<file path="src/rtl/id_ex_pipe_reg.sv">
// Decode-to-Execute pipeline register with hazard-unit stall/flush control.
// Optional: define IDEX_BUBBLE_CNT_EN to add the saturating BubbleCnt flush counter.
module id_ex_pipe_reg #(
    parameter int W    = 32,
    parameter int RA   = 5,
    parameter int ALUC = 3
) (
    input  logic            clk,
    input  logic            rst,
    input  logic            StallE,
    input  logic            FlushE,
    input  logic            ValidD,
    input  logic [W-1:0]    RD1D,
    input  logic [W-1:0]    RD2D,
    input  logic [W-1:0]    PCD,
    input  logic [W-1:0]    PCPlus4D,
    input  logic [W-1:0]    ImmExtD,
    input  logic [RA-1:0]   Rs1D,
    input  logic [RA-1:0]   Rs2D,
    input  logic [RA-1:0]   RdD,
    input  logic            RegWriteD,
    input  logic [1:0]      ResultSrcD,
    input  logic            MemWriteD,
    input  logic            JumpD,
    input  logic            BranchD,
    input  logic            ALUSrcD,
    input  logic [ALUC-1:0] ALUControlD,
    output logic            ValidE,
    output logic [W-1:0]    RD1E,
    output logic [W-1:0]    RD2E,
    output logic [W-1:0]    PCE,
    output logic [W-1:0]    PCPlus4E,
    output logic [W-1:0]    ImmExtE,
    output logic [RA-1:0]   Rs1E,
    output logic [RA-1:0]   Rs2E,
    output logic [RA-1:0]   RdE,
    output logic            RegWriteE,
    output logic [1:0]      ResultSrcE,
    output logic            MemWriteE,
    output logic            JumpE,
    output logic            BranchE,
    output logic            ALUSrcE,
`ifdef IDEX_BUBBLE_CNT_EN
    output logic [31:0]     BubbleCnt,
`endif
    output logic [ALUC-1:0] ALUControlE
);

    typedef struct packed {
        logic            valid;
        logic [W-1:0]    rd1;
        logic [W-1:0]    rd2;
        logic [W-1:0]    pc;
        logic [W-1:0]    pc_plus4;
        logic [W-1:0]    imm_ext;
        logic [RA-1:0]   rs1;
        logic [RA-1:0]   rs2;
        logic [RA-1:0]   rd;
        logic            reg_write;
        logic [1:0]      result_src;
        logic            mem_write;
        logic            jump;
        logic            branch;
        logic            alu_src;
        logic [ALUC-1:0] alu_control;
    } ex_fields_t;

    ex_fields_t fields_in;
    ex_fields_t fields_d;
    ex_fields_t fields_q;

    always_comb begin
        fields_in             = '0;
        fields_in.valid       = ValidD;
        fields_in.rd1         = RD1D;
        fields_in.rd2         = RD2D;
        fields_in.pc          = PCD;
        fields_in.pc_plus4    = PCPlus4D;
        fields_in.imm_ext     = ImmExtD;
        fields_in.rs1         = Rs1D;
        fields_in.rs2         = Rs2D;
        fields_in.rd          = RdD;
        fields_in.reg_write   = RegWriteD;
        fields_in.result_src  = ResultSrcD;
        fields_in.mem_write   = MemWriteD;
        fields_in.jump        = JumpD;
        fields_in.branch      = BranchD;
        fields_in.alu_src     = ALUSrcD;
        fields_in.alu_control = ALUControlD;
    end

    // Flush beats stall; an all-zero bundle is a bubble with RdE=x0, so it never forwards.
    always_comb begin
        fields_d = fields_q;
        if (FlushE) begin
            fields_d = '0;
        end else if (!StallE) begin
            fields_d = fields_in;
        end
    end

    always_ff @(posedge clk or posedge rst) begin
        if (rst) begin
            fields_q <= '0;
        end else begin
            fields_q <= fields_d;
        end
    end

    assign ValidE      = fields_q.valid;
    assign RD1E        = fields_q.rd1;
    assign RD2E        = fields_q.rd2;
    assign PCE         = fields_q.pc;
    assign PCPlus4E    = fields_q.pc_plus4;
    assign ImmExtE     = fields_q.imm_ext;
    assign Rs1E        = fields_q.rs1;
    assign Rs2E        = fields_q.rs2;
    assign RdE         = fields_q.rd;
    assign RegWriteE   = fields_q.reg_write;
    assign ResultSrcE  = fields_q.result_src;
    assign MemWriteE   = fields_q.mem_write;
    assign JumpE       = fields_q.jump;
    assign BranchE     = fields_q.branch;
    assign ALUSrcE     = fields_q.alu_src;
    assign ALUControlE = fields_q.alu_control;

`ifdef IDEX_BUBBLE_CNT_EN
    logic [31:0] bubble_cnt_d;
    logic [31:0] bubble_cnt_q;

    // Counts every flush edge, saturating rather than wrapping; stalls are ignored.
    always_comb begin
        bubble_cnt_d = bubble_cnt_q;
        if (FlushE && (bubble_cnt_q != 32'hFFFF_FFFF)) begin
            bubble_cnt_d = bubble_cnt_q + 32'd1;
        end
    end

    always_ff @(posedge clk or posedge rst) begin
        if (rst) begin
            bubble_cnt_q <= '0;
        end else begin
            bubble_cnt_q <= bubble_cnt_d;
        end
    end

    assign BubbleCnt = bubble_cnt_q;
`endif

endmodule
</file>
<file path="config.mk">
export PLATFORM = asap7
export DESIGN_NAME = id_ex_pipe_reg
export DESIGN_NICKNAME = d
export VERILOG_FILES = /design/src/rtl/id_ex_pipe_reg.sv
export SDC_FILE = /design/constraint.sdc
export NUM_CORES = 1
export LEC_CHECK = 0
export BUFFER_PORTS_ARGS = -buffer_cell BUFx2_ASAP7_75t_R
export CORE_ASPECT_RATIO = 0.6
export CORE_MARGIN = 1.5
export CORE_UTILIZATION = 52
export CORNER = TC
export DETAILED_ROUTE_END_ITERATION = 10
export GPL_ROUTABILITY_DRIVEN = 0
export PLACE_DENSITY = 0.91
export SYNTH_ARGS = -nofsm -noshare
export SYNTH_HDL_FRONTEND = slang
export SYNTH_SLANG_ARGS = --single-unit
</file>
<file path="constraint.sdc">
# times in ps, capacitances in fF
create_clock -name clk -period 720 [get_ports clk]
set_input_delay 36 -clock clk [delete_from_list [all_inputs] [get_ports clk]]
set_output_delay 36 -clock clk [all_outputs]
set_load 3 [all_outputs]
</file>
<file path="asap7_excerpts/config.mk">
# Some lines of asap7/config.mk
# The design's config.mk overrides what is set with ?=.
export DONT_USE_CELLS          = *x1p*_ASAP7* *xp*_ASAP7*
export DONT_USE_CELLS          += SDF* ICG*
export MIN_ROUTING_LAYER       ?= M2
export MIN_CLK_ROUTING_LAYER   ?= M4
export MAX_ROUTING_LAYER       ?= M7
</file>
<file path="asap7_excerpts/tech.lef">
# Some lines of asap7/lef/asap7_tech_1x_201209.lef
LAYER M2
  TYPE ROUTING ;
  DIRECTION HORIZONTAL ;
  WIDTH 0.018 ;
  PITCH 0.045 0.036 ;
END M2
LAYER M3
  TYPE ROUTING ;
  DIRECTION VERTICAL ;
  PITCH 0.036 ;
  WIDTH 0.018 ;
END M3
LAYER M4
  TYPE ROUTING ;
  DIRECTION HORIZONTAL ;
  PITCH 0.048 ;
  WIDTH 0.024 ;
END M4
LAYER M5
  TYPE ROUTING ;
  DIRECTION VERTICAL ;
  PITCH 0.048 ;
  WIDTH 0.024 ;
END M5
LAYER M6
  TYPE ROUTING ;
  DIRECTION HORIZONTAL ;
  PITCH 0.064 ;
  WIDTH 0.032 ;
END M6
LAYER M7
  TYPE ROUTING ;
  DIRECTION VERTICAL ;
  PITCH 0.064 ;
  WIDTH 0.032 ;
  TYPE ROUTING ;
  DIRECTION VERTICAL ;
END M7
# Some lines of asap7/lef/asap7sc7p5t_28_R_1x_220121a.lef
SITE asap7sc7p5t
  CLASS CORE ;
  SIZE 0.054 BY 0.270 ;
END asap7sc7p5t
</file>
<file path="asap7_excerpts/setRC.tcl">
# Some lines of asap7/setRC.tcl
# kohm/um and fF/um, for estimates until the routed wires are extracted.
set_layer_rc -layer M2 -resistance 4.62311E-02 -capacitance 1.84542E-01
set_layer_rc -layer M3 -resistance 3.63251E-02 -capacitance 1.53955E-01
set_layer_rc -layer M4 -resistance 2.03083E-02 -capacitance 1.89434E-01
set_layer_rc -layer M5 -resistance 1.93005E-02 -capacitance 1.71593E-01
set_layer_rc -layer M6 -resistance 1.18619E-02 -capacitance 1.76146E-01
set_layer_rc -layer M7 -resistance 1.25311E-02 -capacitance 1.47030E-01
set_wire_rc -signal -resistance 3.23151E-02 -capacitance 1.73323E-01
set_wire_rc -clock -resistance 5.13971E-02 -capacitance 1.44549E-01
</file>
<file path="asap7_excerpts/cells.lib">
/* Parts of the Liberty data used for synthesis and timing (excerpt, values as in the source). It
   holds, for a selection of cell families, the type with the most total area after synthesis of run
   1. It also covers part of the worst setup path after synthesis of run 1. Delay tables are given
   for some arcs of that path, cut to the rows and columns near its slews and loads. The other
   tables are samples, cut to their first index points. Units and nominal conditions, the same in
   each file, are given once. Other cells, attributes and tables are omitted. */
/* asap7/lib/NLDM/asap7sc7p5t_INVBUF_RVT_TT_nldm_220122.lib.gz */
library (asap7sc7p5t_INVBUF_RVT_TT_nldm_211120) {
  delay_model : table_lookup;
  capacitive_load_unit (1,ff);
  leakage_power_unit : "1pW";
  time_unit : "1ps";
  voltage_unit : "1V";
  nom_temperature : 25;
  nom_voltage : 0.7;
  operating_conditions (PVT_0P7V_25C) {
    process : 1;
    temperature : 25;
    voltage : 0.7;
  }
  lu_table_template (delay_template_7x7_x1) {
    variable_1 : input_net_transition;
    variable_2 : total_output_net_capacitance;
  }
  cell (BUFx12f_ASAP7_75t_R) {
    area : 0.26244;
    pin (Y) {
      direction : output;
      function : "A";
      max_capacitance : 368.64;
      timing () {
        related_pin : "A";
        timing_sense : positive_unate;
        timing_type : combinational;
        cell_rise (delay_template_7x7_x1) {
          index_1 ("10, 20, 40");
          index_2 ("11.52, 23.04");
          values ( \
            "19.547, 24.0485", \
            "22.7676, 27.2723", \
            "27.7024, 32.2982" \
          );
        }
      }
    }
    pin (A) {
      direction : input;
      capacitance : 2.34288;
      rise_capacitance : 2.34288;
      fall_capacitance : 2.34141;
    }
  }
  cell (BUFx6f_ASAP7_75t_R) {
    area : 0.1458;
    pin (Y) {
      direction : output;
      function : "A";
      max_capacitance : 184.32;
      timing () {
        related_pin : "A";
        timing_sense : positive_unate;
        timing_type : combinational;
        cell_rise (delay_template_7x7_x1) {
          index_1 ("10, 20, 40");
          index_2 ("2.88, 5.76");
          values ( \
            "16.4199, 18.8364", \
            "19.7255, 22.1322", \
            "24.7103, 27.1907" \
          );
        }
        cell_fall (delay_template_7x7_x1) {
          index_1 ("5, 10");
          index_2 ("2.88, 5.76, 11.52");
          values ( \
            "15.8558, 18.1043, 21.8641", \
            "17.6858, 19.9362, 23.7036" \
          );
        }
      }
    }
    pin (A) {
      direction : input;
      capacitance : 1.20287;
      rise_capacitance : 1.20169;
      fall_capacitance : 1.20287;
    }
  }
  cell (INVx6_ASAP7_75t_R) {
    area : 0.11664;
    pin (Y) {
      direction : output;
      function : "!A";
      max_capacitance : 368.64;
      timing () {
        related_pin : "A";
        timing_sense : negative_unate;
        timing_type : combinational;
        cell_rise (delay_template_7x7_x1) {
          index_1 ("10, 20");
          index_2 ("5.76, 11.52");
          values ( \
            "9.53525, 13.4342", \
            "12.6904, 17.1762" \
          );
        }
      }
    }
    pin (A) {
      direction : input;
      capacitance : 3.48244;
      rise_capacitance : 3.48244;
      fall_capacitance : 3.48142;
    }
  }
}
/* asap7/lib/NLDM/asap7sc7p5t_OA_RVT_TT_nldm_211120.lib.gz */
library (asap7sc7p5t_OA_RVT_TT_nldm_211120) {
  lu_table_template (delay_template_7x7_x1) {
    variable_1 : input_net_transition;
    variable_2 : total_output_net_capacitance;
  }
  cell (OA21x2_ASAP7_75t_R) {
    area : 0.10206;
    leakage_power () {
      value : 177.822;
    }
    pin (Y) {
      direction : output;
      function : "(A1 * B) + (A2 * B)";
      max_capacitance : 92.16;
      timing () {
        related_pin : "A2";
        timing_sense : positive_unate;
        timing_type : combinational;
        cell_rise (delay_template_7x7_x1) {
          index_1 ("5, 10, 20");
          index_2 ("1.44, 2.88");
          values ( \
            "20.4887, 24.1613", \
            "21.9589, 25.6327", \
            "25.0815, 28.7889" \
          );
        }
      }
    }
    pin (A1) {
      direction : input;
      capacitance : 0.554684;
      rise_capacitance : 0.547145;
      fall_capacitance : 0.554684;
    }
    pin (A2) {
      direction : input;
      capacitance : 0.584891;
      rise_capacitance : 0.583924;
      fall_capacitance : 0.584891;
    }
    pin (B) {
      direction : input;
      capacitance : 0.572654;
      rise_capacitance : 0.572654;
      fall_capacitance : 0.565111;
    }
  }
}
/* asap7/lib/NLDM/asap7sc7p5t_SEQ_RVT_TT_nldm_220123.lib */
library (asap7sc7p5t_SEQ_RVT_TT_nldm_220123) {
  power_lut_template (passive_power_template_7x1) {
    variable_1 : input_transition_time;
  }
  cell (DFFASRHQNx1_ASAP7_75t_R) {
    area : 0.37908;
    leakage_power () {
      value : 288.555;
    }
    pin (QN) {
      direction : output;
      function : "IQN";
      max_capacitance : 46.08;
    }
    pin (CLK) {
      direction : input;
      capacitance : 0.462899;
      rise_capacitance : 0.462899;
      fall_capacitance : 0.461096;
      internal_power () {
        when : "(!D * !RESETN * !SETN * !QN)";
        rise_power (passive_power_template_7x1) {
          index_1 ("5, 10, 20");
          values ( \
            "0.267014, 0.264108, 0.259228" \
          );
        }
      }
    }
    pin (D) {
      direction : input;
      capacitance : 0.561679;
      rise_capacitance : 0.561679;
      fall_capacitance : 0.558755;
    }
    pin (RESETN) {
      direction : input;
      capacitance : 0.73979;
      rise_capacitance : 0.73979;
      fall_capacitance : 0.737324;
    }
    pin (SETN) {
      direction : input;
      capacitance : 1.07945;
      rise_capacitance : 1.07724;
      fall_capacitance : 1.07945;
    }
    ff (IQN,IQNN) {
      clear : "!SETN";
      clocked_on : "CLK";
      next_state : "!D";
      preset : "!RESETN";
    }
  }
}
/* asap7/lib/NLDM/asap7sc7p5t_SIMPLE_RVT_TT_nldm_211120.lib.gz */
library (asap7sc7p5t_SIMPLE_RVT_TT_nldm_211120) {
  lu_table_template (delay_template_7x7_x1) {
    variable_1 : input_net_transition;
    variable_2 : total_output_net_capacitance;
  }
  cell (AND2x2_ASAP7_75t_R) {
    area : 0.08748;
    leakage_power () {
      value : 149.786;
    }
    pin (Y) {
      direction : output;
      function : "(A * B)";
      max_capacitance : 92.16;
      timing () {
        related_pin : "B";
        timing_sense : positive_unate;
        timing_type : combinational;
        cell_rise (delay_template_7x7_x1) {
          index_1 ("10, 20");
          index_2 ("1.44, 2.88");
          values ( \
            "21.042, 24.6474", \
            "24.0901, 27.6689" \
          );
        }
      }
    }
    pin (A) {
      direction : input;
      capacitance : 0.483326;
      rise_capacitance : 0.483326;
      fall_capacitance : 0.470103;
    }
    pin (B) {
      direction : input;
      capacitance : 0.526322;
      rise_capacitance : 0.526025;
      fall_capacitance : 0.526322;
    }
  }
}
</file>
* Cells and area after synthesis of run 1, for the excerpt's cell types
** Instances and area
- DFFASRHQNx1 :: number 186, area of all instances 70.509 um2
- AND2x2 :: number 341, area of all instances 29.831 um2
- OA21x2 :: number 185, area of all instances 18.881 um2
- BUFx6f :: number 15, area of all instances 2.187 um2
- BUFx12f :: number 4, area of all instances 1.050 um2
- INVx6 :: number 1, area of all instances 0.117 um2
- other types (7) :: number 262, area of all instances 15.965 um2
- total :: number 994, area of all instances 138.539 um2

* Slew, load and delay along the worst setup path after synthesis of run 1
OpenSTA, ideal clock, no wires.
** Start of the path
- Path type :: input port to flip-flop
- Input arrival :: 36.0 ps
** Arcs
- BUFx6f :: arc A to Y, transitions fall to fall, input slew 0.0 ps, output load 8.02 fF, cell delay 17.7 ps
- INVx6 :: arc A to Y, transitions fall to rise, input slew 13.8 ps, output load 6.82 fF, cell delay 11.5 ps
- BUFx12f :: arc A to Y, transitions rise to rise, input slew 13.8 ps, output load 14.30 fF, cell delay 21.8 ps
- BUFx6f :: arc A to Y, transitions rise to rise, input slew 16.3 ps, output load 5.26 fF, cell delay 20.5 ps
- AND2x2 :: arc B to Y, transitions rise to rise, input slew 12.1 ps, output load 0.58 fF, cell delay 19.6 ps
- OA21x2 :: arc A2 to Y, transitions rise to rise, input slew 8.3 ps, output load 0.56 fF, cell delay 19.2 ps
** At the end point
- Arrival :: 146.3 ps
- Data required time :: 701.2 ps
- Setup slack :: 554.8 ps

==> results.py, run 1 <==
metrics = {
    "global_route": {
        "grt.total_usage": 0.129,
        "grt_overflow": 0,
        "grt_pass1_wl_um": 6170,
        "grt_max_degree": 187,
        "grt_pass1_vias": 11363,
    },
    "layout": {
        "regArea_sq_um": 70.5,
        "multi_input_area_sq_um": 53.1,
        "final_common_cell": "BUFx2",
        "fin_util": 0.736,
        "final_cell_mix": "BUFx2 (587), AND2x2 (341), DFFASRHQNx1 (186), TIEHIx1 (186), INVx1 (186)",
        "antenna_cells": 0,
        "layout.nets": 1920,
        "drive_gt1_frac": 0.680,
        "syn_to_final_growth_pct": 38.9,
        "num-fill-cells": 990,
    },
    "placed_design": {
        "post-dp-hpwl_um": 2620,
        "port_buffers": 375,
    },
    "clock_tree": {
        "insertion_delay_ps": 87,
        "h-tree-depth": 4,
        "cts_buffers": 17,
        "clock-sinks": 186,
        "cts_root_buf": "BUFx4",
        "clockBufferDepth": 2,
        "tritoncts": "done",
        "clk_transition_reported_paths_ps": 19,
        "cts-resized-gates": 0,
    },
    "detailed_routing": {
        "dr_wl_m4_um": 682,
        "m3WireLength_um": 2060,
        "route.detailed.drc": 0,
        "wire_per_inst_um": 2.32,
        "vias": 11894,
        "dr.pass1.iters": 4,
        "antenna_left": 0,
        "routed_via_density": 6.48,
        "drtIter0Drc": 264,
        "routed_wirelength_um": 4250,
        "wl_m2_um": 1250,
    },
    "setup_path": {
        "arrival_ps": 378,
        "critPathRequiredTime_ps": 828,
        "crit_path_max_fanout": 103,
        "critPathLaunchType": "primary input",
        "setup.worst_path.end_class": "async pin",
        "path_class": "in2async",
    },
    "pwr": {
        "power_density_nw_per_um2": 3380,
        "power.leakage_nw": 157,
        "peakVddDrop_uv": 2040,
    },
    "timing": {
        "rsz0062_at_grt": "false",
        "slew_violations": 41,
        "finalSetupViolCount": 0,
        "post-route-period-util": 0.375,
        "max_freq_ghz": 3.71,
        "fin_crit_ps": 270,
        "fin_skew_ps": 0,
        "tightestPinTransition_ps": 361,
        "max_slew_margin": -0.127,
        "hold_viol": 0,
        "tns_ps": 0,
    },
    "min_path": {
        "min_path_type": "in2async",
    },
    "floorplan": {
        "die_w_um": 24.1,
        "rows": 46,
        "dieHeight_um": 15.6,
        "core-area_sq_um": 262,
        "die-area_sq_um": 377,
        "start_util": 0.530,
        "pin_count": 376,
    },
    "synth": {
        "synth_cell_types": 13,
        "syn_avg_cell_area_sq_um": 0.139,
        "synth_area_sq_um": 139,
        "ys_warn_count": 1,
        "ys_ff_latch": 186,
        "synthCells": 994,
        "yosysSeqAreaShare": 0.509,
    },
    "run": {
        "drv_cap": 0,
    },
    "outcome": {
        "outcome": "complete, but fails checks",
        "violations": "slew limit",
    },
}
[flip-flops by register name, indices dropped and copies added, names as in the netlist]
register     flops
ResultSrcE       2
Rs2E             5
RD2E            32
ImmExtE         32
PCE             32
PCPlus4E        32
JumpE            1
RdE              5
Rs1E             5
ALUSrcE          1
BranchE          1
ValidE           1
MemWriteE        1
RD1E            32
ALUControlE      3
RegWriteE        1
[kinds of logic after synthesis]
family	after synthesis	synth area share
simple gates	371	0.246
buf+inv	250	0.107
compound gates	186	0.137
flops	186	0.509
other cells	1	0.000316
[cell usage after synthesis]
cell / number / area (sq um)
BUFx2: 28 / 2.04
INVx6: 1 / 0.117
DFFASRHQNx1: 186 / 70.5
TIEHIx1: 1 / 0.0437
BUFx6f: 15 / 2.19
OR2x2: 1 / 0.0875
OA211x2: 1 / 0.117
BUFx12f: 4 / 1.05
BUFx3: 14 / 1.22
AND2x2: 341 / 29.8
INVx1: 188 / 8.22
OA21x2: 185 / 18.9
AND2x4: 29 / 4.23
[worst paths after layout]
path,startpoint,to,slack [ps],depth (start not counted)
max,rst,RD1E[30]$_DFFE_PP0P_,450,5
min,rst,PCPlus4E[13]$_DFFE_PP0P_,3,4
max reg2reg,PCPlus4E[30]$_DFFE_PP0P_,PCPlus4E[30]$_DFFE_PP0P_,575,3
min reg2reg,RD1E[28]$_DFFE_PP0P_,RD1E[28]$_DFFE_PP0P_,84,2
max in group clk,StallE,RdE[1]$_DFFE_PP0P_,473,5
min in group clk,Rs1D[2],Rs1E[2]$_DFFE_PP0P_,6,4
[cell type report]
class                           instances  share of cell area
Sequential cell                       186               0.366
Multi-Input combinational cell        557               0.276
Timing Repair Buffer                  593               0.229
Inverter                              189              0.0438
Tie cell                              186              0.0423
Clock buffer                           25              0.0250
Tap cell                               92              0.0139
Clock inverter                          7             0.00311
[where the power goes]
group          leakage (nW)  total [mW]  internal, mW  switching [mW]
clock                  7.80       0.258         0.141           0.117
combinational           121       0.171        0.0859          0.0849
sequential             28.6       0.223         0.217         0.00547
[stage by stage]
| stage | setup slack [ps] | instances | cell area (sq um) | power, mW | hold slack, ps |
|---|---|---|---|---|---|
| 2_1_floorplan | 175 | 1179 | 147 | 0.332 | 62.8 |
| 3_3_place_gp | 392 | 1589 | 171 | 0.370 | 80.4 |
| 3_5_place_dp | 393 | 1589 | 171 | 0.372 | 80.6 |
| 4_1_cts | 480 | 1807 | 190 | 0.644 | 0.419 |
| 5_1_grt | 476 | 1835 | 192 | 0.669 | -1.06 |
| 6_report | 450 | 1835 | 192 | 0.651 | 2.92 |
[worst max-delay path: stages]
cell and delay, ps:
BUFx2 16, BUFx2 18, BUFx2 21, INVx4 45
BUFx6f 67
[timing repair]
action                    CTS  global route
setup buffers               0             0
hold buffers              186            26
hold endpoints to repair  268            31
[routing by layer]
metal  up-vias  global-route usage  share of wire
M1        4215                   -              -
M2        6214               0.262           0.29
M3        1215               0.260           0.49
M4         250              0.0610           0.16
M5           0              0.0487          0.060
M6           0                   0              0
M7           -                   0              0
Note: power is estimated with default switching activity, not from simulation.
==> inputs of run 2 (changes only) <==
- ABC_AREA: default -> 1
- CORE_UTILIZATION: 52 -> 54
- clock period: 720 -> 270 ps (I/O delays scaled with it)
==> results.py, run 2 <==
metrics = {
    "outcome": {
        "outcome": "complete, but fails checks",
        "violations": "slew limit",
    },
    "layout": {
        "regArea_sq_um": 70.5,
        "multi_input_area_sq_um": 83.7,
        "syn_to_final_growth_pct": 47.2,
        "drive_gt1_frac": 0.583,
        "fin_util": 0.806,
        "final_cell_mix": "BUFx2 (958), DFFASRHQNx1 (186), TIEHIx1 (186), INVx1 (186), NAND2x1 (140)",
        "layout.cells.non_filler": 2255,
        "antenna_cells": 0,
        "final_common_cell": "BUFx2",
        "layout.nets": 2330,
        "num-fill-cells": 890,
    },
    "detailed_routing": {
        "routed_via_density": 6.74,
        "route.detailed.drc": 0,
        "routed_wirelength_um": 6100,
        "drtIter0Drc": 353,
        "dr.pass1.iters": 4,
        "antenna_left": 0,
        "vias": 15201,
        "wire_per_inst_um": 2.70,
    },
    "synth": {
        "ys.flop_type": "DFFASRHQNx1",
        "synth_area_leaders": "DFFASRHQNx1 (40%), NAND3x2 (13%), NAND2x2 (12%)",
        "synth_top_cells_by_count": "INVx1 (187), DFFASRHQNx1 (186), NAND2x1 (140)",
        "synth.largest_area_cell": "DFFASRHQNx1",
        "yosys.cell_count.top_type": "INVx1",
        "ys_warn_count": 1,
        "syn_avg_cell_area_sq_um": 0.174,
        "yosysSeqAreaShare": 0.403,
        "async_flop_share": 1.00,
        "synth_cell_types": 17,
        "synth_area_sq_um": 175,
        "ys_ff_latch": 186,
        "synth_top_area_share": 0.403,
        "synthCells": 1006,
    },
    "pwr": {
        "power.leakage_nw": 191,
        "peakVddDrop_uv": 6270,
        "switching_share": 0.377,
        "power_density_nw_per_um2": 8320,
        "p_seq_frac": 0.281,
        "power_frac_clock": 0.411,
        "intPower_mw": 1.33,
        "combPwrFrac": 0.307,
        "switching_power_mw": 0.806,
    },
    "timing": {
        "whs_ps": 3.50,
        "tightestPinTransition_ps": 330,
        "finalSetupViolCount": 0,
        "tns_ps": 0,
        "post-route-period-util": 0.850,
        "fin_crit_ps": 230,
        "rsz0062_at_grt": "false",
        "hold_viol": 0,
        "setup_slack_ps": 40.4,
        "max_freq_ghz": 4.36,
        "slew_violations": 23,
        "fin_skew_ps": 0,
        "max_slew_margin": -0.0306,
    },
    "min_path": {
        "min_path_type": "in2reg",
    },
    "clock_tree": {
        "clk_transition_reported_paths_ps": 15,
        "tritoncts": "done",
        "cts_root_buf": "BUFx8",
        "post-cts-setup-buffers": 0,
        "clockBufferDepth": 2,
        "cts-resized-gates": 0,
        "h-tree-depth": 4,
        "cts_buffers": 17,
        "insertion_delay_ps": 78,
        "clock-sinks": 186,
    },
    "floorplan": {
        "core-area_sq_um": 319,
        "die_w_um": 26.2,
        "pin_count": 376,
        "dieHeight_um": 16.9,
        "start_util": 0.548,
        "rows": 51,
        "die-area_sq_um": 444,
    },
    "setup_path": {
        "critPathRequiredTime_ps": 316,
        "r2r_slack_ps": 115,
        "crit_end": "RdE[0]$_DFFE_PP0P_",
        "reg2reg_depth": 4,
        "arrival_ps": 276,
        "critPathLaunchType": "primary input",
        "crit_path_max_fanout": 64,
        "startpoint": "FlushE",
        "setup.worst_path.end_class": "flop",
        "rr_endpoint": "PCPlus4E[1]$_DFFE_PP0P_",
        "path_class": "in2reg",
        "reg2reg_from": "PCPlus4E[1]$_DFFE_PP0P_",
    },
    "global_route": {
        "grt.total_usage": 0.139,
        "grt_max_degree": 65,
        "grt_pass1_wl_um": 7680,
        "grt_overflow": 0,
        "grt_pass1_vias": 12974,
    },
    "run": {
        "drv_cap": 0,
    },
    "placed_design": {
        "post-dp-hpwl_um": 3080,
        "dpl.cell_count": 1638,
        "place_ws_ps": 43.6,
        "port_buffers": 375,
    },
}
==> run 2: final cells by class <==
| class | instances | share of cell area |
|---|---|---|
| clock inverter | 12 | 0.00799 |
| inverter | 189 | 0.0346 |
| clock buffer | 20 | 0.0228 |
| tap | 102 | 0.0116 |
| sequential | 186 | 0.274 |
| tie | 186 | 0.0316 |
| multi-input combinational | 558 | 0.325 |
| timing repair buffer | 1002 | 0.292 |
==> run 2: stage by stage <==
stage | cell area [sq um] | total power, mW
6_report | 257 | 2.14
4_1_cts | 239 | 2.03
3_3_place_gp | 207 | 1.09
2_1_floorplan | 183 | 0.971
3_5_place_dp | 207 | 1.10
5_1_grt | 257 | 2.18
==> run 2: routing by layer <==
layer	routed length, um	track usage
M7	0	0
M6	0	0
M5	364	0.0479
M4	989	0.0686
M3	3120	0.286
M2	1630	0.277
==> run 2: how the worst min path moves through the flow <==
| stage | start | to | slack, ps | cells after the start |
|---|---|---|---|---|
| 4_1_cts | RD1D[26] | RD1E[26]$_DFFE_PP0P_ | -42 | 3 |
| 5_1_grt | StallE | ImmExtE[22]$_DFFE_PP0P_ | 0.2 | 4 |
| 6_report | StallE | ImmExtE[22]$_DFFE_PP0P_ | 3 | 4 |
| 3_5_place_dp | PCPlus4D[8] | PCPlus4E[8]$_DFFE_PP0P_ | 41 | 3 |
| 2_1_floorplan | ImmExtD[10] | ImmExtE[10]$_DFFE_PP0P_ | 20 | 2 |
| 3_3_place_gp | ImmExtD[10] | ImmExtE[10]$_DFFE_PP0P_ | 41 | 3 |
==> run 2: timing repair <==
action                                  in CTS  in global routing
endpoints found under the setup margin       0                  0
hold buffers                               336                249
hold endpoints to repair                   234                 90
==> run 2: power groups by stage <==
stage / combinational, mW / sequential, mW / clock, mW
2_1_floorplan: 0.362 / 0.609 / 0
3_3_place_gp: 0.481 / 0.609 / 0
3_5_place_dp: 0.487 / 0.610 / 0
4_1_cts: 0.569 / 0.599 / 0.863
5_1_grt: 0.676 / 0.603 / 0.901
6_report: 0.658 / 0.602 / 0.880
==> run 2: cells by family after synthesis <==
kind of cell           count (synthesis)  share of synthesized area
AND/OR/NAND/NOR                      465                      0.417
buffers and inverters                261                      0.117
flip-flops                           186                      0.403
AO/OA/AOI/OAI                         93                     0.0621
other                                  1                   0.000250
==> run 2: critical path, cell delays in order <==
cell and delay (ps):
BUFx2 16, BUFx4 46, BUFx10 42, AOI21x1 54
==> inputs of run 3 (changes only) <==
- REMOVE_ABC_BUFFERS: default -> 1
- SETUP_SLACK_MARGIN: default -> 50.0
- SKIP_CTS_REPAIR_TIMING: default -> 1
==> results.py, run 3 (synthesized netlist as in run 2, its figures left out) <==
metrics = {
    "setup_path": {
        "cp_common_cell": "BUFx2",
        "critPathRequiredTime_ps": 327,
        "path_class": "in2reg",
        "critPathLaunchType": "primary input",
        "path_cells": "BUFx4 > INVx13 > BUFx10 > NAND3x2 > BUFx2 > NAND2x2 > BUFx2",
        "setup.worst_path.end_class": "flop",
        "crit_buf_inv": 5,
        "crit_family": "buffers and inverters",
        "cpMaxStageDelayCell": "BUFx10",
        "arrival_ps": 269,
        "max_stage_delay_ps": 61,
        "crit_path_max_fanout": 38,
    },
    "floorplan": {
        "die_w_um": 26.2,
        "core-area_sq_um": 319,
        "die-area_sq_um": 444,
        "rows": 51,
        "start_util": 0.548,
        "pin_count": 376,
        "dieHeight_um": 16.9,
    },
    "timing": {
        "post-route-period-util": 0.785,
        "max_freq_ghz": 4.72,
        "fin_skew_ps": 0,
        "max_slew_margin": 0.156,
        "setup_slack_ps": 58.1,
        "tightestPinTransition_ps": 270,
        "whs_ps": -40.3,
        "rsz0062_at_grt": "false",
        "hold_viol": 93,
        "slew_violations": 0,
        "finalSetupViolCount": 0,
        "fin_crit_ps": 212,
    },
    "clock_tree": {
        "h-tree-depth": 4,
        "insertion_delay_ps": 78,
        "clockBufferDepth": 2,
        "cts_buffers": 17,
        "clk_transition_reported_paths_ps": 16,
        "clock-sinks": 186,
        "tritoncts": "done",
        "cts_root_buf": "BUFx8",
    },
    "pwr": {
        "switching_power_mw": 0.759,
        "finalPower_mw": 2.05,
        "power_density_nw_per_um2": 8530,
        "switching_share": 0.370,
        "combPwrFrac": 0.287,
        "intPower_mw": 1.29,
        "peakVddDrop_uv": 5880,
        "power_frac_clock": 0.421,
        "power.leakage_nw": 173,
        "p_seq_frac": 0.292,
    },
    "detailed_routing": {
        "routed_wirelength_um": 4920,
        "drtIter0Drc": 279,
        "wire_per_inst_um": 2.45,
        "antenna_left": 0,
        "route.detailed.drc": 0,
        "vias": 13169,
        "dr.pass1.iters": 4,
        "routed_via_density": 6.55,
    },
    "run": {
        "drv_cap": 0,
    },
    "layout": {
        "drive_gt1_frac": 0.530,
        "final_common_cell": "BUFx2",
        "layout.nets": 2085,
        "final_cell_mix": "BUFx2 (709), DFFASRHQNx1 (186), TIEHIx1 (186), INVx1 (186), NAND2x1 (140)",
        "layout.cells.non_filler": 2010,
        "regArea_sq_um": 70.5,
        "multi_input_area_sq_um": 83.7,
        "syn_to_final_growth_pct": 37.7,
        "fin_util": 0.754,
        "antenna_cells": 0,
        "num-fill-cells": 1069,
    },
    "global_route": {
        "grt_max_degree": 66,
        "grt_pass1_vias": 10592,
        "grt_pass1_wl_um": 6040,
        "grt.total_usage": 0.108,
        "grt_overflow": 0,
    },
    "placed_design": {
        "place_ws_ps": 40.0,
        "dpl.cell_count": 1642,
        "post-dp-hpwl_um": 3070,
        "port_buffers": 375,
    },
    "min_path": {
        "min_path_type": "in2reg",
    },
    "outcome": {
        "outcome": "complete, but fails checks",
        "violations": "hold timing",
    },
}
-- run 3: changes by cell type in the layout (fill, tap and decap cells not counted), sizes merged --
cell	previous run	this run
INV	196	195
CKINVDC	5	6
BUF	1022	777
-- run 3: stage by stage --
step / setup TNS (ps) / instance area [sq um] / hold slack [ps]
6_report: 0 / 241 / -40.3
4_1_cts: 0 / 216 / -54.0
5_1_grt: 0 / 241 / -42.7
2_1_floorplan: -64193 / 171 / 8.11
3_5_place_dp: 0 / 208 / 32.8
3_3_place_gp: 0 / 208 / 33.5
-- run 3: final timing paths --
kind	startpoint	end	slack (ps)	depth (start not counted)
max	FlushE	PCE[19]$_DFFE_PP0P_	58	7
min	PCD[5]	PCE[5]$_DFFE_PP0P_	-40	3
max reg2reg	PCE[31]$_DFFE_PP0P_	PCE[31]$_DFFE_PP0P_	120	4
min reg2reg	ImmExtE[23]$_DFFE_PP0P_	ImmExtE[23]$_DFFE_PP0P_	70	3
max in group asynchronous	rst	PCPlus4E[16]$_DFFE_PP0P_	186	6
min in group asynchronous	rst	ImmExtE[4]$_DFFE_PP0P_	22	6
-- run 3: layout make-up --
class / count / area share
tie cells: 186 / 0.0338
flip-flops and latches: 186 / 0.293
clock buffers: 20 / 0.0242
well taps: 102 / 0.0124
multi-input cells: 558 / 0.348
inverters: 189 / 0.0369
repair buffers: 757 / 0.242
clock inverters: 12 / 0.00945
-- run 3: metal layers --
layer,up-vias,wire [um],global-route usage,share of wire
M1,4562,-,-,-
M2,7104,1400,0.226,0.28
M3,1198,2530,0.205,0.51
M4,297,704,0.0609,0.14
M5,6,284,0.0403,0.058
M6,2,0,0,0
M7,-,0,0,0
-- run 3: tightest hold or removal path: cells and delay by family --
kind	cells	cell delay, ps
simple gates	2	24
buf+inv	1	18
-- run 3: power by group through the flow --
stage	registers [mW]	clock network, mW	logic [mW]
after floorplan	0.610	0	0.303
after global placement	0.609	0	0.488
after detailed placement	0.610	0	0.494
after CTS	0.598	0.862	0.496
after global routing	0.601	0.892	0.611
final	0.599	0.864	0.590
